[src/rtl/cache_fill_fsm.sv]
// rtl/cache_fill_fsm.sv - cache block fill sequencer: 8 word reads issued back to back, responses written as they arrive
// Optional macro CACHE_FILL_CRITICAL_FIRST_EN: issue and write the missed word first, then wrap within the block.
module cache_fill_fsm (
   input  logic        clk,
   input  logic        rst,
   input  logic        miss_detected,
   input  logic [15:0] miss_address,
   input  logic        memory_data_valid,
   output logic        fsm_busy,
   output logic        mem_read_en,
   output logic [15:0] mem_addr,
   output logic        write_data_array,
   output logic [2:0]  data_word_sel,
   output logic        write_tag_array,
   output logic [15:0] fill_block_addr
);

   typedef enum logic {IDLE = 1'b0, FILL = 1'b1} state_t;

   state_t     state;
   logic [2:0] issue_idx;
   logic [3:0] issue_cnt;
   logic [2:0] resp_idx;
   logic [3:0] resp_cnt;
   logic [2:0] start_idx;
   logic       resp_fire;
   logic       last_resp;

`ifdef CACHE_FILL_CRITICAL_FIRST_EN
   assign start_idx = miss_address[3:1];
`else
   assign start_idx = 3'd0;
`endif

   // Responses are written in the cycle they arrive; the issue side never waits on them.
   assign resp_fire        = (state == FILL) && memory_data_valid;
   assign last_resp        = resp_fire && (resp_cnt == 4'd7);
   assign write_data_array = resp_fire;
   assign data_word_sel    = resp_fire ? resp_idx : 3'd0;
   assign write_tag_array  = last_resp;

   always_ff @(posedge clk) begin
      if (rst) begin
         state           <= IDLE;
         fsm_busy        <= 1'b0;
         mem_read_en     <= 1'b0;
         mem_addr        <= 16'h0000;
         fill_block_addr <= 16'h0000;
         issue_idx       <= 3'd0;
         issue_cnt       <= 4'd0;
         resp_idx        <= 3'd0;
         resp_cnt        <= 4'd0;
      end else if (state == IDLE) begin
         if (miss_detected) begin
            state           <= FILL;
            fsm_busy        <= 1'b1;
            fill_block_addr <= miss_address & 16'hFFF0;
            mem_read_en     <= 1'b1;
            mem_addr        <= {miss_address[15:4], start_idx, 1'b0};
            issue_idx       <= start_idx + 3'd1;
            issue_cnt       <= 4'd1;
            resp_idx        <= start_idx;
            resp_cnt        <= 4'd0;
         end
      end else begin
         if (issue_cnt < 4'd8) begin
            mem_read_en <= 1'b1;
            mem_addr    <= {fill_block_addr[15:4], issue_idx, 1'b0};
            issue_idx   <= issue_idx + 3'd1;
            issue_cnt   <= issue_cnt + 4'd1;
         end else begin
            mem_read_en <= 1'b0;
         end
         if (resp_fire) begin
            resp_idx <= resp_idx + 3'd1;
            resp_cnt <= resp_cnt + 4'd1;
         end
         if (last_resp) begin
            state       <= IDLE;
            fsm_busy    <= 1'b0;
            mem_read_en <= 1'b0;
         end
      end
   end

endmodule

[config.mk]
export PLATFORM = ihp-sg13g2
export DESIGN_NAME = cache_fill_fsm
export DESIGN_NICKNAME = d
export VERILOG_FILES = /design/src/rtl/cache_fill_fsm.sv
export SDC_FILE = /design/constraint.sdc
export NUM_CORES = 1
export LEC_CHECK = 0
export ABC_AREA = 1
export BUFFER_PORTS_ARGS = -buffer_cell sg13g2_buf_2
export CORE_UTILIZATION = 50
export CTS_BUF_LIST = sg13g2_buf_4
export DETAILED_ROUTE_END_ITERATION = 7
export MAX_ROUTING_LAYER = Metal4
export PLACE_DENSITY_LB_ADDON = 0.3
export SLEW_MARGIN = 0
export SYNTH_ARGS = -nofsm -noshare
export SYNTH_HDL_FRONTEND = slang
export SYNTH_SLANG_ARGS = --single-unit
[constraint.sdc]
create_clock -name clk -period 1.5 [get_ports clk]
set_input_delay 0.225 -clock clk [delete_from_list [all_inputs] [get_ports clk]]
set_output_delay 0.225 -clock clk [all_outputs]
set_load 0.1 [all_outputs]
==> run_results.csv, run 1 <==
group,metric,value,unit
detailed_routing,drtPass1Iterations,4,
critical_path,arrival,1090,ps
pwr,power,2600,uW
pwr,leakagePower,0.175,uW
layout,fillers,381,
placement,io_buffers,49,
layout,final_nets,362,
detailed_routing,wl_metal4,96,um
pwr,p_comb_share,16.2,%
critical_path,worstPathRequired,1270,ps
sta,layout_setup_ws,188,ps
layout,area_growth,23.5,%
sta,whs,175,ps
synth,yosys.area.top_type,"dfrbpq_1",
synth,yosys_warnings,1,
global_routing,grt_max_degree,9,
detailed_routing,wl_per_cell,18.4,um
clock_network,hold_buffers,0,
synth,yosysTopAreaCellShare,57.5,%
sta,period_minus_slack,1310,ps
layout,fin_util,64.8,%
clock_network,clock_latency,230,ps
pwr,vdd_ir_drop_max,3.46,mV
pwr,switchingPower,615,uW
critical_path,crit_chain,"nand2_2 > inv_4 > nand3_1 > inv_1 > buf_2",
critical_path,cp-end-kind,"primary output",
pwr,p_per_area,561,nW/um2
detailed_routing,route.metal3.wl,2710,um
synth,yosys-top-cells-count,"44 x dfrbpq_1, 38 x a21oi_1, 31 x nand2_1",
critical_path,cp-endpoint,"write_tag_array",
detailed_routing,wl,6340,um
critical_path,r2r_start,"state$_SDFF_PP0_",
synth,synth_ff_type,"dfrbpq_1",
sta,fin_tns_setup,0,ps
critical_path,path_buf_inv,3,
clock_network,cts_setup_buffers,0,
die,die_w,122,um
pwr,clock_power_share,18.4,%
die,rows,22,
global_routing,overflow,0,
status,status,"finished clean",
critical_path,cp.depth,5,
critical_path,reg2reg_slack,360,ps
critical_path,slowest_stage,"buf_2",
die,io_pins,59,
min_path,hold_path.class,"in2reg",
global_routing,grtUsageTotal,8.86,%
pwr,swShare,23.7,%
global_routing,grt_pass1_wl,10400,um
critical_path,cp_max_fo,7,
sta,hold_violations,0,
die,core,7150,um2
synth,synthCells,236,
synth,synth.most_common_cell,"dfrbpq_1",
sta,drv_fanout,0,
critical_path,critPathKind,"reg2out",
sta,rsz0062_at_grt,"false",
synth,avgSynthCellArea,15.9,um2
global_routing,antenna_found_initial,0,
synth,synth.top_cells.by_area,"dfrbpq_1 57%, a21oi_1 9.2%, o21ai_1 7.3%",
sta,fin_worst_skew,2.91,ps
detailed_routing,wl_metal2,3540,um
clock_network,tritoncts,"done",
global_routing,first_global_vias,1847,
layout,num_antenna_cells,0,
synth,synth_cell_type_count,23,
layout,seq_area,2160,um2
detailed_routing,top_layer,"Metal4",
die,taps,0,
placement,place.gp.congestion,0.611,
die,initial_core_util,52.5,%
critical_path,reg2reg_to,"mem_addr[9]$_SDFFE_PP0P_",
detailed_routing,drtAntennaViolNets,0,
detailed_routing,dr.first_iter.drc_count,37,
detailed_routing,vias,1694,
synth,synth.cell_area,3750,um2
clock_network,cts_sinks,44,
critical_path,startpoint_type,"flop",
sta,maxSlewViolCount,0,
flow_run,maxCapViolCount,0,
placement,pre_cts_slack,360,ps
pwr,p_int,1980,uW
critical_path,crit_path_max_incr_delay,220,ps
clock_network,htree_levels,3,
critical_path,crit_family,"buffers and inverters",
die,fp.dieH,122,um
clock_network,cts.root.buffer_cell,"buf_4",
synth,seq_area_frac_synth,57.5,%
clock_network,post_cts_resized,0,
layout,drive_above_1_share,20.3,%
pwr,pwr-share-seq,65.4,%
sta,fmax,0.762,GHz
sta,max_slew_margin,91.2,%
critical_path,startpoint,"state$_SDFF_PP0_",
layout,multiInputGateArea,1260,um2
clock_network,cts.clk_slew.worst_paths,50,ps
synth,ys_seq_elements,44,
clock_network,cts_buffers,9,
clock_network,cts_buffer_depth,2,
detailed_routing,viasPerCell,4.92,
sta,setup_violations,0,
placement,dp_hpwl,5120,um
sta,fin_crit_sh,87.5,%
die,die_area,14800,um2
detailed_routing,drc,0,
critical_path,r2r_cells,7,
sta,tightest_slew,220,ps
-- power by group through the flow --
stage	combinational, uW	sequential [uW]	clock [uW]
finish	420	1700	479
global route	449	1700	543
CTS	420	1700	495
detailed placement	419	1720	0
global placement	415	1720	0
floorplan	156	1900	0
-- registers in the layout (all words and copies together) (netlist names) --
name and cells:
mem_addr 15, fill_block_addr 12, issue_cnt 4, resp_cnt 4, issue_idx 3, resp_idx 3
fsm_busy 1, mem_read_en 1, state 1
-- per-layer routing --
layer,track usage [%],vias up
Metal3,9.67,24
Metal4,0.161,0
Metal5,-,-
Metal1,-,961
Metal2,16.5,709
-- through the flow --
stage / area [um2] / instances
final: 4630 / 344
after global routing: 4630 / 344
after CTS: 4630 / 344
after floorplan: 4090 / 283
after global placement: 4480 / 331
after detailed placement: 4480 / 331
-- placed cells by master, fill, tap and decap left out --
master    synthesis  final
dfrbpq_1         44     44
nor3_1            3      3
tielo             1      5
nand3_1           7      7
buf_2             4     51
nor2_2            2      2
nor2_1           24     24
a22oi_1           1      1
buf_1             8     13
nor2b_2           1      1
nor2b_1           3      3
nand2b_1          1      1
buf_4             2      9
a21oi_1          38     38
inv_1            25     29
inv_4             1      1
inv_2             1      1
a21o_1            1      1
o21ai_1          30     30
nand2_2           5      5
tiehi             1     44
nand2_1          31     31
-- logic make-up after synthesis --
group	synth area share, %
and+or+nand+nor	16.4
buffers and inverters	8.66
AOI/OAI and AO/OA	17.1
other	0.387
DFF	57.5
-- worst min-delay path by stage --
stage / startpoint / end / slack, ps / cells past startpoint
global route: rst / mem_addr[2]$_SDFFE_PP0P_ / 160 / 2
global placement: resp_idx[2]$_SDFFE_PP0P_ / resp_idx[2]$_SDFFE_PP0P_ / 270 / 2
CTS: rst / mem_addr[2]$_SDFFE_PP0P_ / 170 / 2
detailed placement: resp_idx[2]$_SDFFE_PP0P_ / resp_idx[2]$_SDFFE_PP0P_ / 280 / 2
floorplan: resp_idx[2]$_SDFFE_PP0P_ / resp_idx[2]$_SDFFE_PP0P_ / 260 / 2
finish: rst / mem_addr[2]$_SDFFE_PP0P_ / 170 / 2
-- cell type report --
cell class / count / area share, %
Sequential cell: 44 / 46.6
Multi-Input combinational cell: 147 / 27.1
Timing Repair Buffer: 64 / 12.0
Tie cell: 49 / 7.68
Inverter: 27 / 3.33
Clock buffer: 9 / 2.82
Clock inverter: 4 / 0.470
-- worst register-to-register path, stage by stage (launching register included) --
cell      delay, ps
dfrbpq_1        210
buf_1           150
nand2_2         110
nand2_2         100
buf_1           150
buf_2           140
o21ai_1          70
a21oi_1          80
(Power assumes the default switching activity.)
==> run 2: changes to the inputs <==
--- a/config.mk
+++ b/config.mk
@@ -8,7 +8,7 @@
 export ABC_AREA = 1
 export BUFFER_PORTS_ARGS = -buffer_cell sg13g2_buf_2
 export CORE_UTILIZATION = 50
-export CTS_BUF_LIST = sg13g2_buf_4
+export CTS_BUF_LIST = sg13g2_buf_8
 export DETAILED_ROUTE_END_ITERATION = 7
 export MAX_ROUTING_LAYER = Metal4
 export PLACE_DENSITY_LB_ADDON = 0.3
==> run 2 against run 1 <==
  * Flip-flop and latch count unchanged
  * Clock power up 53%
  * Non-clock buffer count did not move
  * Utilization grew 1.1 points
  * Critical path type unchanged
  * Largest power group unchanged
==> run_results.csv, run 2 (synthesized netlist as in run 1, its figures left out) <==
group,metric,value,unit
critical_path,reg2reg_slack,360,ps
critical_path,worstPathRequired,1270,ps
sta,fmax,0.798,GHz
die,io_pins,59,
clock_network,cts_setup_buffers,0,
critical_path,slowest_stage,"buf_2",
global_routing,grtUsageTotal,8.86,%
critical_path,startpoint_type,"flop",
layout,area_growth,25.6,%
critical_path,r2r_start,"state$_SDFF_PP0_",
critical_path,crit_chain,"nand2_2 > inv_4 > nand3_1 > inv_1 > buf_2",
sta,fin_worst_skew,1.56,ps
sta,setup_violations,0,
sta,fin_crit_sh,83.5,%
clock_network,post_cts_resized,0,
clock_network,hold_buffers,0,
clock_network,cts_buffer_depth,2,
die,rows,22,
layout,top_regs,"mem_addr x15, fill_block_addr x12",
sta,fin_tns_setup,0,ps
critical_path,r2r_cells,7,
pwr,power,2860,uW
placement,place.gp.congestion,0.611,
placement,io_buffers,49,
detailed_routing,vias,1703,
min_path,hold_path.class,"in2reg",
detailed_routing,viasPerCell,4.95,
critical_path,crit_path_max_incr_delay,220,ps
global_routing,antenna_found_initial,0,
detailed_routing,dr.first_iter.drc_count,44,
clock_network,cts.root.buffer_cell,"buf_8",
layout,num_antenna_cells,0,
critical_path,arrival,1030,ps
critical_path,critPathKind,"reg2out",
global_routing,use_metal4,0,%
clock_network,htree_levels,3,
critical_path,cp_max_fo,7,
die,initial_core_util,52.5,%
global_routing,top_usage_layer,"Metal2",
die,die_w,122,um
detailed_routing,drtPass1Iterations,4,
die,fp.dieH,122,um
clock_network,cts_buffers,9,
layout,largest_register_ffs,15,
global_routing,overflow,0,
clock_network,clock_latency,170,ps
detailed_routing,wl_per_cell,18.5,um
detailed_routing,drc,0,
clock_network,tritoncts,"done",
sta,hold_violations,0,
global_routing,grtUsagemetal3,9.62,%
pwr,vdd_ir_drop_max,8.42,mV
layout,top_register,"mem_addr",
layout,drive_above_1_share,20.3,%
die,die_area,14800,um2
sta,drv_fanout,0,
sta,max_slew_margin,91.2,%
critical_path,reg2reg_to,"mem_addr[9]$_SDFFE_PP0P_",
detailed_routing,drtAntennaViolNets,0,
die,core,7150,um2
min_path,holdCritStartpoint,"rst",
sta,rsz0062_at_grt,"false",
pwr,leakagePower,0.174,uW
sta,period_minus_slack,1250,ps
sta,tightest_slew,220,ps
pwr,p_per_area,607,nW/um2
global_routing,first_global_vias,1832,
global_routing,grt_pass1_wl,10400,um
sta,maxSlewViolCount,0,
min_path,worstHoldEndpoint,"mem_addr[2]$_SDFFE_PP0P_",
critical_path,cp-end-kind,"primary output",
min_path,hold_depth,2,
flow_run,maxCapViolCount,0,
placement,dp_hpwl,5120,um
clock_network,cts.clk_slew.worst_paths,30,ps
die,taps,0,
detailed_routing,wl,6360,um
layout,layout_common_cells,"51 x buf_2, 44 x dfrbpq_1, 44 x tiehi, 38 x a21oi_1, 31 x nand2_1",
global_routing,gr-usage-metal2,16.7,%
layout,final_nets,362,
layout,mostFrequentLayoutCell,"buf_2",
global_routing,grt_max_degree,9,
status,status,"finished clean",
clock_network,cts_sinks,44,
run 2: worst max-delay path by stage:
stage / start / cells past startpoint / slack (ps) / to
after global placement: memory_data_valid / 6 / 350 / write_tag_array
final: state$_SDFF_PP0_ / 5 / 250 / write_tag_array
after floorplan: state$_SDFF_PP0_ / 5 / 270 / write_tag_array
after global routing: resp_cnt[0]$_SDFFE_PP0P_ / 5 / 120 / write_tag_array
after detailed placement: memory_data_valid / 6 / 360 / write_tag_array
after CTS: state$_SDFF_PP0_ / 5 / 230 / write_tag_array
run 2: final cells by class:
| class | instances | area [um2] |
|---|---|---|
| Clock inverter | 4 | 21.8 |
| Tie cell | 49 | 356 |
| Multi-Input combinational cell | 147 | 1260 |
| Sequential cell | 44 | 2160 |
| Fill cell | 372 | 2430 |
| Timing Repair Buffer | 64 | 557 |
| Clock buffer | 9 | 212 |
| Inverter | 27 | 154 |
run 2: worst max-delay path: cells and delay by family (launching register included):
kind / cells / cell delay (ps)
DFF: 1 / 210
and+or+nand+nor: 2 / 290
buffers and inverters: 3 / 350
run 2: metal layers:
layer	vias up	part of all wire, %	wire length, um
Metal1	965	-	-
Metal2	717	56	3560
Metal3	21	43	2710
Metal4	0	1.4	89
Metal5	-	0	0
run 2: power breakdown:
| part | total, uW | switching (uW) | internal, uW |
|---|---|---|---|
| Sequential | 1700 | 28.6 | 1680 |
| Combinational | 420 | 337 | 83.9 |
| Clock | 734 | 285 | 448 |
run 2: per-stage QoR:
stage / instance area, um2 / std cells / hold WS, ps / util, % / worst slack [ps]
floorplan: 4090 / 283 / 261 / - / 266
global placement: 4480 / 331 / 273 / 62.7 / 349
detailed placement: 4480 / 331 / 280 / 62.7 / 360
CTS: 4710 / 344 / 232 / 65.9 / 226
global route: 4710 / 344 / 236 / 65.9 / 116
finish: 4710 / 344 / 238 / 65.9 / 247
